**src/rtl/ss_adc_pkg.sv**
```systemverilog
// Shared types and constants for the single-slope ADC controller.
// Defining COMP_FILTER_EN enables the comparator run-length filter.
package ss_adc_pkg;

    typedef enum logic [1:0] {
        IDLE   = 2'd0,
        SETTLE = 2'd1,
        RAMP   = 2'd2,
        DONE   = 2'd3
    } state_e;

    localparam int DEF_WIDTH         = 8;
    localparam int DEF_SETTLE_CYCLES = 2;
    localparam int DEF_SYNC_STAGES   = 2;
    localparam int DEF_FILTER_LEN    = 3;

`ifdef COMP_FILTER_EN
    localparam bit FILTER_EN = 1'b1;
`else
    localparam bit FILTER_EN = 1'b0;
`endif

    // Number of counts between the comparator crossing and the qualified trip.
    function automatic int calc_lat(input int sync_stages, input int filter_len,
                                    input bit filter_en);
        return filter_en ? (sync_stages + filter_len - 1) : sync_stages;
    endfunction

endpackage

```
**src/rtl/ss_adc_comp_sync.sv**
```systemverilog
// Comparator synchroniser chain with an optional run-length glitch filter.
// Defining COMP_FILTER_EN requires FILTER_LEN consecutive high samples to trip.
module ss_adc_comp_sync
    import ss_adc_pkg::*;
#(
    parameter int SYNC_STAGES = DEF_SYNC_STAGES,
    parameter int FILTER_LEN  = DEF_FILTER_LEN
) (
    input  logic clk,
    input  logic rst,
    input  logic clr,
    input  logic comp_in,
    output logic trip
);

    logic [SYNC_STAGES-1:0] sync_q;
    logic [SYNC_STAGES-1:0] sync_d;
    logic                   sample;

    always_comb begin
        sync_d = SYNC_STAGES'({sync_q, comp_in});
    end

    always_ff @(posedge clk) begin
        if (rst) begin
            sync_q <= '0;
        end else begin
            sync_q <= sync_d;
        end
    end

    assign sample = sync_q[SYNC_STAGES-1];

`ifdef COMP_FILTER_EN
    localparam int RW = $clog2(FILTER_LEN) + 1;
    localparam logic [RW-1:0] RUN_MAX = RW'(FILTER_LEN - 1);

    logic [RW-1:0] run_q;
    logic [RW-1:0] run_d;

    // Run length saturates at FILTER_LEN-1; the next high sample is the trip.
    always_comb begin
        run_d = run_q;
        if (clr || !sample) begin
            run_d = '0;
        end else if (run_q != RUN_MAX) begin
            run_d = run_q + 1'b1;
        end
    end

    always_ff @(posedge clk) begin
        if (rst) begin
            run_q <= '0;
        end else begin
            run_q <= run_d;
        end
    end

    assign trip = sample && (run_q == RUN_MAX);
`else
    // Without filtering the clear input and run length have no effect.
    logic filter_unused;
    assign filter_unused = clr & (FILTER_LEN > 0);
    assign trip          = sample;
`endif

endmodule

```
**src/rtl/ss_adc_ctrl.sv**
```systemverilog
// Single-slope ADC conversion controller: settle/ramp sequencing, counting,
// latency-corrected capture and overflow. COMP_FILTER_EN adds trip filtering.
module ss_adc_ctrl
    import ss_adc_pkg::*;
#(
    parameter int WIDTH         = DEF_WIDTH,
    parameter int SETTLE_CYCLES = DEF_SETTLE_CYCLES,
    parameter int SYNC_STAGES   = DEF_SYNC_STAGES,
    parameter int FILTER_LEN    = DEF_FILTER_LEN
) (
    input  logic             clk,
    input  logic             rst,
    input  logic             start,
    input  logic             continuous,
    input  logic             comp_out,
    output logic             ramp_reset,
    output logic             ramp_en,
    output logic             busy,
    output logic             valid,
    output logic [WIDTH-1:0] result,
    output logic             overflow
);

    localparam int LAT = calc_lat(SYNC_STAGES, FILTER_LEN, FILTER_EN);
    localparam int SW  = $clog2(SETTLE_CYCLES) + 1;
    localparam logic [WIDTH-1:0] FULL      = '1;
    localparam logic [SW-1:0]    SETTLE_LAST = SW'(SETTLE_CYCLES - 1);

    state_e           state_q, state_d;
    logic [WIDTH-1:0] count_q, count_d;
    logic [SW-1:0]    settle_q, settle_d;
    logic [WIDTH-1:0] result_q, result_d;
    logic             overflow_q, overflow_d;
    logic             in_ramp;
    logic             trip;
    logic [31:0]      count_ext;
    logic [WIDTH-1:0] corrected;

    assign in_ramp = (state_q == RAMP);

    ss_adc_comp_sync #(
        .SYNC_STAGES (SYNC_STAGES),
        .FILTER_LEN  (FILTER_LEN)
    ) u_comp_sync (
        .clk     (clk),
        .rst     (rst),
        .clr     (!in_ramp),
        .comp_in (comp_out),
        .trip    (trip)
    );

    // Remove the synchroniser/filter delay, flooring at zero.
    always_comb begin
        count_ext = 32'(count_q);
        corrected = (count_ext >= 32'(LAT)) ? WIDTH'(count_ext - 32'(LAT)) : '0;
    end

    always_comb begin
        state_d    = state_q;
        count_d    = count_q;
        settle_d   = settle_q;
        result_d   = result_q;
        overflow_d = overflow_q;
        case (state_q)
            IDLE: begin
                if (start) begin
                    state_d  = SETTLE;
                    settle_d = '0;
                end
            end
            SETTLE: begin
                if (settle_q == SETTLE_LAST) begin
                    state_d = RAMP;
                    count_d = '0;
                end else begin
                    settle_d = settle_q + 1'b1;
                end
            end
            RAMP: begin
                // A trip in the full-scale cycle still wins over overflow.
                if (trip) begin
                    state_d    = DONE;
                    result_d   = corrected;
                    overflow_d = 1'b0;
                end else if (count_q == FULL) begin
                    state_d    = DONE;
                    result_d   = FULL;
                    overflow_d = 1'b1;
                end else begin
                    count_d = count_q + 1'b1;
                end
            end
            DONE: begin
                if (continuous) begin
                    state_d  = SETTLE;
                    settle_d = '0;
                end else begin
                    state_d = IDLE;
                end
            end
            default: state_d = IDLE;
        endcase
    end

    always_ff @(posedge clk) begin
        if (rst) begin
            state_q    <= IDLE;
            count_q    <= '0;
            settle_q   <= '0;
            result_q   <= '0;
            overflow_q <= 1'b0;
        end else begin
            state_q    <= state_d;
            count_q    <= count_d;
            settle_q   <= settle_d;
            result_q   <= result_d;
            overflow_q <= overflow_d;
        end
    end

    always_comb begin
        ramp_reset = 1'b1;
        ramp_en    = 1'b0;
        busy       = 1'b0;
        valid      = 1'b0;
        if (!rst) begin
            ramp_reset = (state_q != RAMP);
            ramp_en    = (state_q == RAMP);
            busy       = (state_q != IDLE);
            valid      = (state_q == DONE);
        end
    end

    assign result   = result_q;
    assign overflow = overflow_q;

endmodule

```
**config.mk**
```make
export PLATFORM = ihp-sg13g2
export DESIGN_NAME = ss_adc_ctrl
export DESIGN_NICKNAME = d
export VERILOG_FILES = /design/src/rtl/ss_adc_pkg.sv /design/src/rtl/ss_adc_comp_sync.sv /design/src/rtl/ss_adc_ctrl.sv
export SDC_FILE = /design/constraint.sdc
export NUM_CORES = 1
export LEC_CHECK = 0
export BUFFER_PORTS_ARGS = -buffer_cell sg13g2_buf_2
export CORE_AREA = 18 18 88 91
export CTS_CLUSTER_DIAMETER = 120
export DETAILED_ROUTE_END_ITERATION = 16
export DIE_AREA = 0 0 106 109
export PLACE_DENSITY = 0.76
export SETUP_SLACK_MARGIN = 0.02
export SYNTH_ARGS = -nofsm -noshare
export SYNTH_HDL_FRONTEND = slang
export SYNTH_HIERARCHICAL = 1
export SYNTH_SLANG_ARGS = --single-unit
```
**constraint.sdc**
```tcl
create_clock -name clk -period 1.3 [get_ports clk]
set_input_delay 0 -clock clk [delete_from_list [all_inputs] [get_ports clk]]
set_output_delay 0 -clock clk [all_outputs]
set_load 0.005 [all_outputs]
```
==> results.sh, run 1 <==
export IMPL_place_congestion=0.484
export IMPL_synth_most_common_cell="dfrbpq_1"
export IMPL_p_int_mw=1.14
export IMPL_leakage_nw=149
export IMPL_hpwl_um=3160
export IMPL_core_area_um2=5000
export IMPL_initial_core_util_pct=47.2
export IMPL_nFillCells=287
export IMPL_pwr_share_seq_pct=72.5
export IMPL_yosys_top_cells_area="dfrbpq_1 48%, a21oi_1 5.4%, o21ai_1 4.6%"
export IMPL_ant_nets=0
export IMPL_grt_overflow_total=0
export IMPL_final_util_pct=55.6
export IMPL_crit_slowest_cell="dfrbpq_1"
export IMPL_post_route_drc_count=0
export IMPL_seq_area_um2=1130
export IMPL_num_rows=19
export IMPL_hp_class="in -> reg"
export IMPL_ctsResizeCount=0
export IMPL_multi_input_area_um2=1040
export IMPL_clk_path_buf_depth=2
export IMPL_hold_viol=0
export IMPL_clock_skew_ns=0.00248
export IMPL_worst_slew_pin_slew_ns=0.256
export IMPL_grt_pass1_vias=1166
export IMPL_arrival_ns=1.25
export IMPL_drtIter0Drc=109
export IMPL_via_per_inst=5.77
export IMPL_ys_flop_type="dfrbpq_1"
export IMPL_insertion_delay_ns=0.19
export IMPL_vias=1195
export IMPL_cts_max_level=2
export IMPL_taps=0
export IMPL_drv_fanout=0
export IMPL_dieHeight_um=109
export IMPL_p_comb_share_pct=5.7
export IMPL_clkSlewWorstSetupHoldPaths_ns=0.04
export IMPL_netlist_area_leader_share_pct=47.8
export IMPL_grt_pass1_wl_um=6800
export IMPL_r2r_setup_slack_ns=0.13
export IMPL_rsz0062_at_grt="false"
export IMPL_relSlewSlack_pct=89.8
export IMPL_syn_inst=157
export IMPL_critical_path_peak_fanout=8
export IMPL_area_delta_synth_final_pct=17.9
export IMPL_p_per_area_nw_per_um2=484
export IMPL_fmax_ghz=0.851
export IMPL_tns_ns=0
export IMPL_finalSetupViolCount=0
export IMPL_die_area_um2=11600
export IMPL_routed_wl_um=4030
export IMPL_drv_cap=0
export IMPL_grt_use_total_pct=5.28
export IMPL_post_route_period_util_pct=90.4
export IMPL_cp_buffers_inverters=1
export IMPL_worstSetupPathType="reg -> reg"
export IMPL_nNetsFinal=213
export IMPL_swShare_pct=15.0
export IMPL_io_pins=18
export IMPL_cp_data_required_time_ns=1.38
export IMPL_synth_seq_cells=23
export IMPL_power_switching_uw=202
export IMPL_wl_per_cell_um=19.5
export IMPL_cp_top_family="simple AND/OR/NAND/NOR gates"
export IMPL_synth_area_um2=2360
export IMPL_synth_top_cell_by_area="dfrbpq_1"
export IMPL_outcome="completed"
export IMPL_drv_slew=0
export IMPL_cts_tree="done"
export IMPL_crit_chain="nand3_1, buf_1, nor4_1, mux2_1"
export IMPL_postSynthAreaPerCell_um2=15.0
export IMPL_endpoint_kind="register"
export IMPL_drive_gt1_share_pct=14.0
export IMPL_netlist_cell_type_count=31
export IMPL_antenna_found_initial=0
export IMPL_period_minus_slack_ns=1.17
export IMPL_cts_root_buf="buf_4"
export IMPL_seq_area_frac_synth_pct=47.8
export IMPL_max_vdd_ir_drop_uv=2210
export IMPL_die_x_um=106
export IMPL_grt_max_degree=9
export IMPL_pwr_share_clk_pct=21.8
export IMPL_antenna_cells=0
export IMPL_crit_path_start_kind="register"
export IMPL_portBuffers=17
export IMPL_cpPeakStageDelay_ns=0.26
export IMPL_holdWs_ns=0.105
export IMPL_cts_buffers=5
export IMPL_yosysWarningCount=4
export IMPL_firstDrtPassIters=4
export IMPL_ys_top_cells_by_count="23 x dfrbpq_1, 19 x inv_1, 14 x a21oi_1, 13 x nand2_1, 12 x o21ai_1"
export IMPL_clock_sinks=23
==> cell families after synthesis <==
group | Yosys count | synth area share, %
flip-flops | 23 | 47.8
other | 2 | 0.616
XOR/XNOR | 1 | 0.616
AO/OA/AOI/OAI | 39 | 16.6
buffers and inverters | 26 | 7.55
AND/OR/NAND/NOR | 63 | 24.5
multiplexers | 3 | 2.31
==> path summary, 6_finish.rpt <==
check / start / endpoint / cells after the start
min reg2reg: u_comp_sync/sync_q[0] / u_comp_sync/sync_q[1] / 1
max reg2reg: count_q[2] / count_q[4] / 4
min: start / state_q[0] / 5
max: count_q[2] / count_q[4] / 4
==> layer usage <==
metal | track usage [%] | vias to the layer above | routed length, um
Metal5 | 0 | - | 0
Metal4 | 0 | 0 | 230
Metal3 | 7.75 | 47 | 1690
Metal2 | 14.0 | 516 | 2110
Metal1 | - | 632 | -
==> cell type report <==
type	instances	area share [%]
Multi-Input combinational cell	106	37.3
Inverter	20	3.98
Clock inverter	1	0.196
Sequential cell	23	40.5
Timing Repair Buffer	29	9.33
Tie cell	23	6.01
Clock buffer	5	2.61
==> registers in the layout, indices dropped and copies added (netlist names) <==
name and cells:
count_q 8, result 8, settle_q 2, state_q 2, u_comp_sync/sync_q 2, overflow 1
==> repair_timing <==
action,4_1_cts,5_1_grt
hold buffers,2,0
endpoints found under the hold margin,3,0
setup buffers,0,0
==> power groups by stage <==
stage	Sequential (mW)	Combinational (mW)	Clock, mW
2_1_floorplan	0.985	0.0509	0
3_3_place_gp	0.986	0.0688	0
3_5_place_dp	0.987	0.0707	0
4_1_cts	0.974	0.0747	0.307
5_1_grt	0.974	0.0855	0.336
6_report	0.975	0.0762	0.294
==> tightest hold or removal path, delay by kind of cell <==
family | cells | cell delay [ns]
AOI/OAI and AO/OA | 3 | 0.16
buffers and inverters | 1 | 0.06
and+or+nand+nor | 1 | 0.04
==> metrics by stage <==
step                std cells  instance area, um2  power [mW]  setup slack (ns)
global route              207                2780        1.40            0.0316
floorplan                 178                2510        1.04             0.288
detailed placement        199                2670        1.06             0.149
global placement          199                2670        1.05             0.174
CTS                       207                2780        1.36             0.133
finish                    207                2780        1.34             0.125
==> placed cells by master, fill, tap and decap left out, types with 2 or more instances in the layout <==
cell type,netlist,routed
tiehi,2,23
nand4_1,3,3
and2_1,3,3
dlygate4sd3_1,0,2
mux2_1,3,3
nand2b_1,3,3
dfrbpq_1,23,23
buf_1,2,10
o21ai_1,12,12
buf_2,1,17
a221oi_1,3,3
inv_1,19,20
nand2_1,13,13
nor4_1,3,3
nand3_1,7,7
nor3_1,7,7
a21oi_1,14,14
nor2_1,10,10
a21o_1,2,2
a22oi_1,8,8
nor2b_1,6,6
buf_4,3,5
Power figures use the tool's default switching activity.
==> run 2, diff against run 1 <==
- CORE_AREA: 18 18 88 91 -> 18 18 89 92
- DIE_AREA: 0 0 106 109 -> 0 0 107 110
- SYNTH_HIERARCHICAL: 1 -> unset
==> run 2 against run 1 <==
Effect of this change:
- critical path type unchanged
- critical path depth grew 1
- wire length grew 2.9%
- hold slack lost 0.047 ns
- worst setup slack gained 0.059 ns
- flip-flop and latch count is the same
- core utilization grew 0.10 points
- global-route usage shrank 0.066 points
- first-iteration DRC count grew 26%
- cell count grew 0.97%
- non-clock buffer count is the same
- synthesized cell count grew 1.3%
==> results.sh, run 2 <==
export IMPL_post_route_period_util_pct=85.8
export IMPL_critical_path_peak_fanout=8
export IMPL_yosysWarningCount=1
export IMPL_period_minus_slack_ns=1.12
export IMPL_pwr_share_seq_pct=72.5
export IMPL_postSynthAreaPerCell_um2=15.2
export IMPL_io_pins=18
export IMPL_grt_use_total_pct=5.22
export IMPL_portBuffers=17
export IMPL_cpPeakStageDelay_ns=0.26
export IMPL_grt_pass1_wl_um=6910
export IMPL_netlist_cell_type_count=29
export IMPL_leakage_nw=148
export IMPL_p_per_area_nw_per_um2=478
export IMPL_post_place_cells=202
export IMPL_worst_slack_ns=0.185
export IMPL_drv_slew=0
export IMPL_p_comb_share_pct=6.3
export IMPL_clkSlewWorstSetupHoldPaths_ns=0.04
export IMPL_ant_nets=0
export IMPL_core_area_um2=5070
export IMPL_relSlewSlack_pct=87.9
export IMPL_final_util_pct=55.7
export IMPL_crit_slowest_cell="dfrbpq_1"
export IMPL_crit_chain="nand4_1, nor2_2, o21ai_1, buf_2, a221oi_1"
export IMPL_grt_overflow_total=0
export IMPL_synth_most_common_cell="dfrbpq_1"
export IMPL_power_switching_uw=205
export IMPL_hpwl_um=3290
export IMPL_drv_fanout=0
export IMPL_r2r_setup_slack_ns=0.18
export IMPL_place_congestion=0.486
export IMPL_hp_class="in -> reg"
export IMPL_clock_sinks=23
export IMPL_p_total_mw=1.35
export IMPL_firstDrtPassIters=4
export IMPL_synth_seq_cells=23
export IMPL_antenna_cells=0
export IMPL_holdWs_ns=0.0586
export IMPL_routed_wl_um=4150
export IMPL_ys_top_cells_by_count="23 x dfrbpq_1, 19 x inv_1, 15 x o21ai_1, 14 x a21oi_1, 13 x nand2_1"
export IMPL_finalSetupViolCount=0
export IMPL_swShare_pct=15.2
export IMPL_clk_path_buf_depth=2
export IMPL_wl_per_cell_um=19.9
export IMPL_endpoint_kind="register"
export IMPL_dpl_worst_slack_ns=0.212
export IMPL_area_delta_synth_final_pct=16.5
export IMPL_cts_root_buf="buf_4"
export IMPL_insertion_delay_ns=0.19
export IMPL_fmax_ghz=0.897
export IMPL_placed_area_um2=2730
export IMPL_rsz0062_at_grt="false"
export IMPL_seq_area_frac_synth_pct=46.5
export IMPL_grt_max_degree=9
export IMPL_layout_common_cells="23 x dfrbpq_1, 23 x tiehi, 20 x inv_1"
export IMPL_arrival_ns=1.16
export IMPL_outcome="completed"
export IMPL_drive_gt1_share_pct=13.4
export IMPL_die_x_um=107
export IMPL_dieHeight_um=110
export IMPL_synth_top_cell_by_area="dfrbpq_1"
export IMPL_ys_flop_type="dfrbpq_1"
export IMPL_cp_data_required_time_ns=1.35
export IMPL_nNetsFinal=215
export IMPL_final_cell_area_um2=2820
export IMPL_syn_inst=159
export IMPL_tns_ns=0
export IMPL_pwr_share_clk_pct=21.2
export IMPL_post_route_drc_count=0
export IMPL_num_rows=19
export IMPL_post_cts_setup_buffers=0
export IMPL_taps=0
export IMPL_cts_max_level=2
export IMPL_yosys_top_cells_area="dfrbpq_1 46%, a221oi_1 6.0%, o21ai_1 5.6%"
export IMPL_grt_pass1_vias=1191
export IMPL_netlist_area_leader_share_pct=46.5
export IMPL_synth_area_um2=2420
export IMPL_worstSetupPathType="reg -> reg"
export IMPL_crit_path_start_kind="register"
export IMPL_drtIter0Drc=137
export IMPL_via_per_inst=5.59
export IMPL_antenna_found_initial=0
export IMPL_p_int_mw=1.15
export IMPL_vias=1168
export IMPL_worst_slew_pin_slew_ns=0.303
export IMPL_drv_cap=0
export IMPL_cts_buffers=5
export IMPL_clock_skew_ns=0.00204
export IMPL_die_area_um2=11800
export IMPL_stdcell_count=209
export IMPL_initial_core_util_pct=47.8
export IMPL_cts_tree="done"
export IMPL_hold_viol=0
export IMPL_max_vdd_ir_drop_uv=6350
==> run 2: cell count changes in the layout (fill, tap and decap cells not counted), moves of 2 or more <==
cell / before / now
a221oi_1: 3 / 10
a22oi_1: 8 / 1
nand2b_1: 3 / 5
nand3_1: 7 / 5
nor2b_1: 6 / 4
nor3_1: 7 / 9
o21ai_1: 12 / 15
==> run 2: kinds of logic (layout without fill, tap and decap cells) <==
logic type,after synthesis,count (layout),synth area share [%]
AO/OA/AOI/OAI,43,43,18.9
buffers and inverters,26,54,8.01
XOR/XNOR,2,2,1.20
flip-flops,23,23,46.5
other,1,23,0.299
AND/OR/NAND/NOR,60,60,22.2
multiplexers,4,4,2.99
==> run 2: metal layers <==
| metal | GRT usage, % | part of all wire (%) | vias up | wire length, um |
|---|---|---|---|---|
| Metal4 | 0 | 6.0 | 0 | 248 |
| Metal1 | - | - | 650 | - |
| Metal2 | 13.8 | 55 | 476 | 2290 |
| Metal3 | 7.62 | 39 | 42 | 1610 |
| Metal5 | 0 | 0 | - | 0 |
==> run 2: critical path: cells and delay by family (launching register included) <==
kind            cells  cell delay (ns)
compound gates      2             0.26
flops               1             0.26
buf+inv             1             0.13
simple gates        2             0.32
==> run 2: final timing paths <==
| path | start | end | depth (start not counted) |
|---|---|---|---|
| setup / recovery | count_q[3] | result[3] | 5 |
| hold / removal | start | settle_q[1] | 4 |
| setup reg to reg | count_q[3] | result[3] | 5 |
| hold reg to reg | u_comp_sync.sync_q[0] | u_comp_sync.sync_q[1] | 1 |
==> run 2: power groups by stage <==
stage	clock [mW]	combinational, mW	sequential (mW)
after floorplan	0	0.0582	0.989
after detailed placement	0	0.0821	0.991
after global placement	0	0.0789	0.990
final	0.286	0.0852	0.979
after CTS	0.298	0.0845	0.979
after global routing	0.326	0.0963	0.979
==> run 2: final cells by class <==
class,instances,area [um2]
Fill cell,303,2240
Sequential cell,23,1130
Multi-Input combinational cell,109,1100
Timing Repair Buffer,29,252
Tie cell,23,167
Inverter,19,103
Clock buffer,5,72.6
Clock inverter,1,5.44
==> run 2: repair_timing <==
action,CTS,global route
gates resized for setup,0,1
hold endpoints to repair,1,0
endpoints found under the setup margin,0,1
hold buffers,1,0
==> run 3, diff against run 2 <==
- PLACE_DENSITY: 0.76 -> 0.79
- clock period: 1.3 -> 0.9 ns (I/O delays scaled with it)
==> run 3 against run 2 <==
Effect of this change:
- the flow now finishes with violations (setup timing)
- combinational power grew 73%
- clock power grew 49%
- first-iteration DRC count shrank 36%
- largest power group unchanged
- core utilization grew 7.1 points
- hold slack lost 0.0099 ns
- die area is the same
- total power grew 47%
- worst setup slack lost 0.30 ns
- clock-buffer cell count is the same
==> results.sh, run 3 (synthesis results as in run 2) <==
export IMPL_grt_pass1_wl_um=7630
export IMPL_grt_max_degree=9
export IMPL_tns_ns=-0.984
export IMPL_io_pins=18
export IMPL_rsz0062_at_grt="true"
export IMPL_ant_nets=0
export IMPL_antenna_cells=0
export IMPL_final_common_cell="buf_1"
export IMPL_p_total_mw=1.99
export IMPL_drv_fanout=0
export IMPL_grt_overflow_total=0
export IMPL_hp_class="in -> reg"
export IMPL_holdWs_ns=0.0487
export IMPL_initial_core_util_pct=47.8
export IMPL_cts_max_level=2
export IMPL_clock_sinks=23
export IMPL_cts_buffers=5
export IMPL_hpwl_um=3480
export IMPL_swShare_pct=15.7
export IMPL_drv_cap=0
export IMPL_post_route_period_util_pct=112
export IMPL_p_per_area_nw_per_um2=624
export IMPL_hold_viol=0
export IMPL_clk_path_buf_depth=2
export IMPL_cp_top_family="simple AND/OR/NAND/NOR gates"
export IMPL_endpoint_kind="register"
export IMPL_p_int_mw=1.67
export IMPL_crit_slowest_cell="dfrbpq_1"
export IMPL_fmax_ghz=0.989
export IMPL_outcome="complete, but fails checks"
export IMPL_drive_gt1_share_pct=21.7
export IMPL_cp_data_required_time_ns=0.94
export IMPL_vias=1351
export IMPL_place_congestion=0.488
export IMPL_hold_depth=4
export IMPL_drv_slew=0
export IMPL_layout_common_cells="33 x buf_1, 26 x buf_2, 23 x tiehi"
export IMPL_grt_pass1_vias=1363
export IMPL_pwr_share_seq_pct=71.1
export IMPL_core_area_um2=5070
export IMPL_relSlewSlack_pct=92.6
export IMPL_crit_chain="nand4_1, nor2_2, o21ai_1, buf_4, a221oi_1"
export IMPL_cpPeakStageDelay_ns=0.19
export IMPL_firstDrtPassIters=4
export IMPL_p_comb_share_pct=7.4
export IMPL_violations="setup timing"
export IMPL_min_to="settle_q[1]"
export IMPL_r2r_end="result[2]"
export IMPL_dpl_worst_slack_ns=-0.135
export IMPL_arrival_ns=1.05
export IMPL_cts_root_buf="buf_4"
export IMPL_die_x_um=107
export IMPL_worst_slack_ns=-0.111
export IMPL_crit_path_start_kind="register"
export IMPL_die_area_um2=11800
export IMPL_cts_tree="done"
export IMPL_period_minus_slack_ns=1.01
export IMPL_routed_wl_um=4540
export IMPL_rr_startpoint="count_q[7]"
export IMPL_max_vdd_ir_drop_uv=4540
export IMPL_nFillCells=278
export IMPL_clock_skew_ns=0.00252
export IMPL_finalSetupViolCount=17
export IMPL_insertion_delay_ns=0.19
export IMPL_worst_slew_pin_slew_ns=0.184
export IMPL_post_route_drc_count=0
export IMPL_r2r_setup_slack_ns=-0.11
export IMPL_nNetsFinal=250
export IMPL_leakage_nw=131
export IMPL_drtIter0Drc=88
export IMPL_num_rows=19
export IMPL_portBuffers=17
export IMPL_via_per_inst=5.54
export IMPL_hold_start="start"
export IMPL_pwr_share_clk_pct=21.5
export IMPL_cp_buffers_inverters=1
export IMPL_critical_path_peak_fanout=8
export IMPL_clkSlewWorstSetupHoldPaths_ns=0.04
export IMPL_dieHeight_um=110
export IMPL_reg2reg_depth=5
export IMPL_area_delta_synth_final_pct=31.4
export IMPL_antenna_found_initial=0
export IMPL_grt_use_total_pct=5.78
export IMPL_taps=0
export IMPL_worstSetupPathType="reg -> reg"
export IMPL_power_switching_uw=312
export IMPL_wl_per_cell_um=18.6
run 3: cell types whose count changed in the layout (fill, tap and decap cells not counted), sizes merged:
cell / previous run / this run
buf: 33 / 67
dlygate4sd3: 1 / 2
run 3: cell type report:
class                           instances  area [um2]  area share, %
Inverter                               19         103           3.25
Clock inverter                          1        5.44          0.171
Multi-Input combinational cell        109        1140           35.8
Clock buffer                            5        72.6           2.28
Tie cell                               23         167           5.24
Sequential cell                        23        1140           35.7
Timing Repair Buffer                   64         561           17.6
run 3: how the worst max path moves through the flow:
stage                          start        end  slack (ns)  depth (start not counted)
after global placement    count_q[1]  result[6]        -0.1                          5
after global routing      count_q[2]  result[3]       -0.16                          6
final                     count_q[7]  result[2]       -0.11                          5
after CTS                 count_q[2]  result[6]        -0.1                          5
after detailed placement  count_q[1]  result[6]       -0.13                          5
after floorplan           count_q[2]  result[2]       -0.19                          6
run 3: through the flow:
step / util, % / cells / area [um2]
after floorplan: - / 181 / 2580
after global placement: 58.4 / 232 / 2960
after detailed placement: 58.4 / 232 / 2960
after CTS: 61.9 / 242 / 3140
after global routing: 62.8 / 244 / 3180
final: 62.8 / 244 / 3180
run 3: timing repair:
| item | 4_1_cts | 5_1_grt |
|---|---|---|
| endpoints found under the hold margin | 2 | 0 |
| pin swaps | 10 | 1 |
| hold buffers | 2 | 0 |
| setup endpoints to repair | 20 | 23 |
| resized for setup | 12 | 10 |
| setup buffers | 2 | 2 |
run 3: power groups by stage:
stage	clock network, mW	logic, mW	registers (mW)
2_1_floorplan	0	0.0841	1.43
3_3_place_gp	0	0.131	1.43
3_5_place_dp	0	0.133	1.43
4_1_cts	0.449	0.140	1.41
5_1_grt	0.489	0.166	1.41
6_report	0.427	0.147	1.41
run 3: routing by layer:
layer / routed length, um / share of wire (%) / global-route usage (%)
Metal3: 1810 / 40 / 8.61
Metal4: 247 / 5.4 / 0.359
Metal5: 10 / 0.22 / 0
Metal2: 2470 / 54 / 14.8
run 3: tightest hold or removal path, cell delays in order:
cell     delay (ns)
buf_2          0.07
nand2_1        0.05
o21ai_1        0.04
a21oi_1        0.05
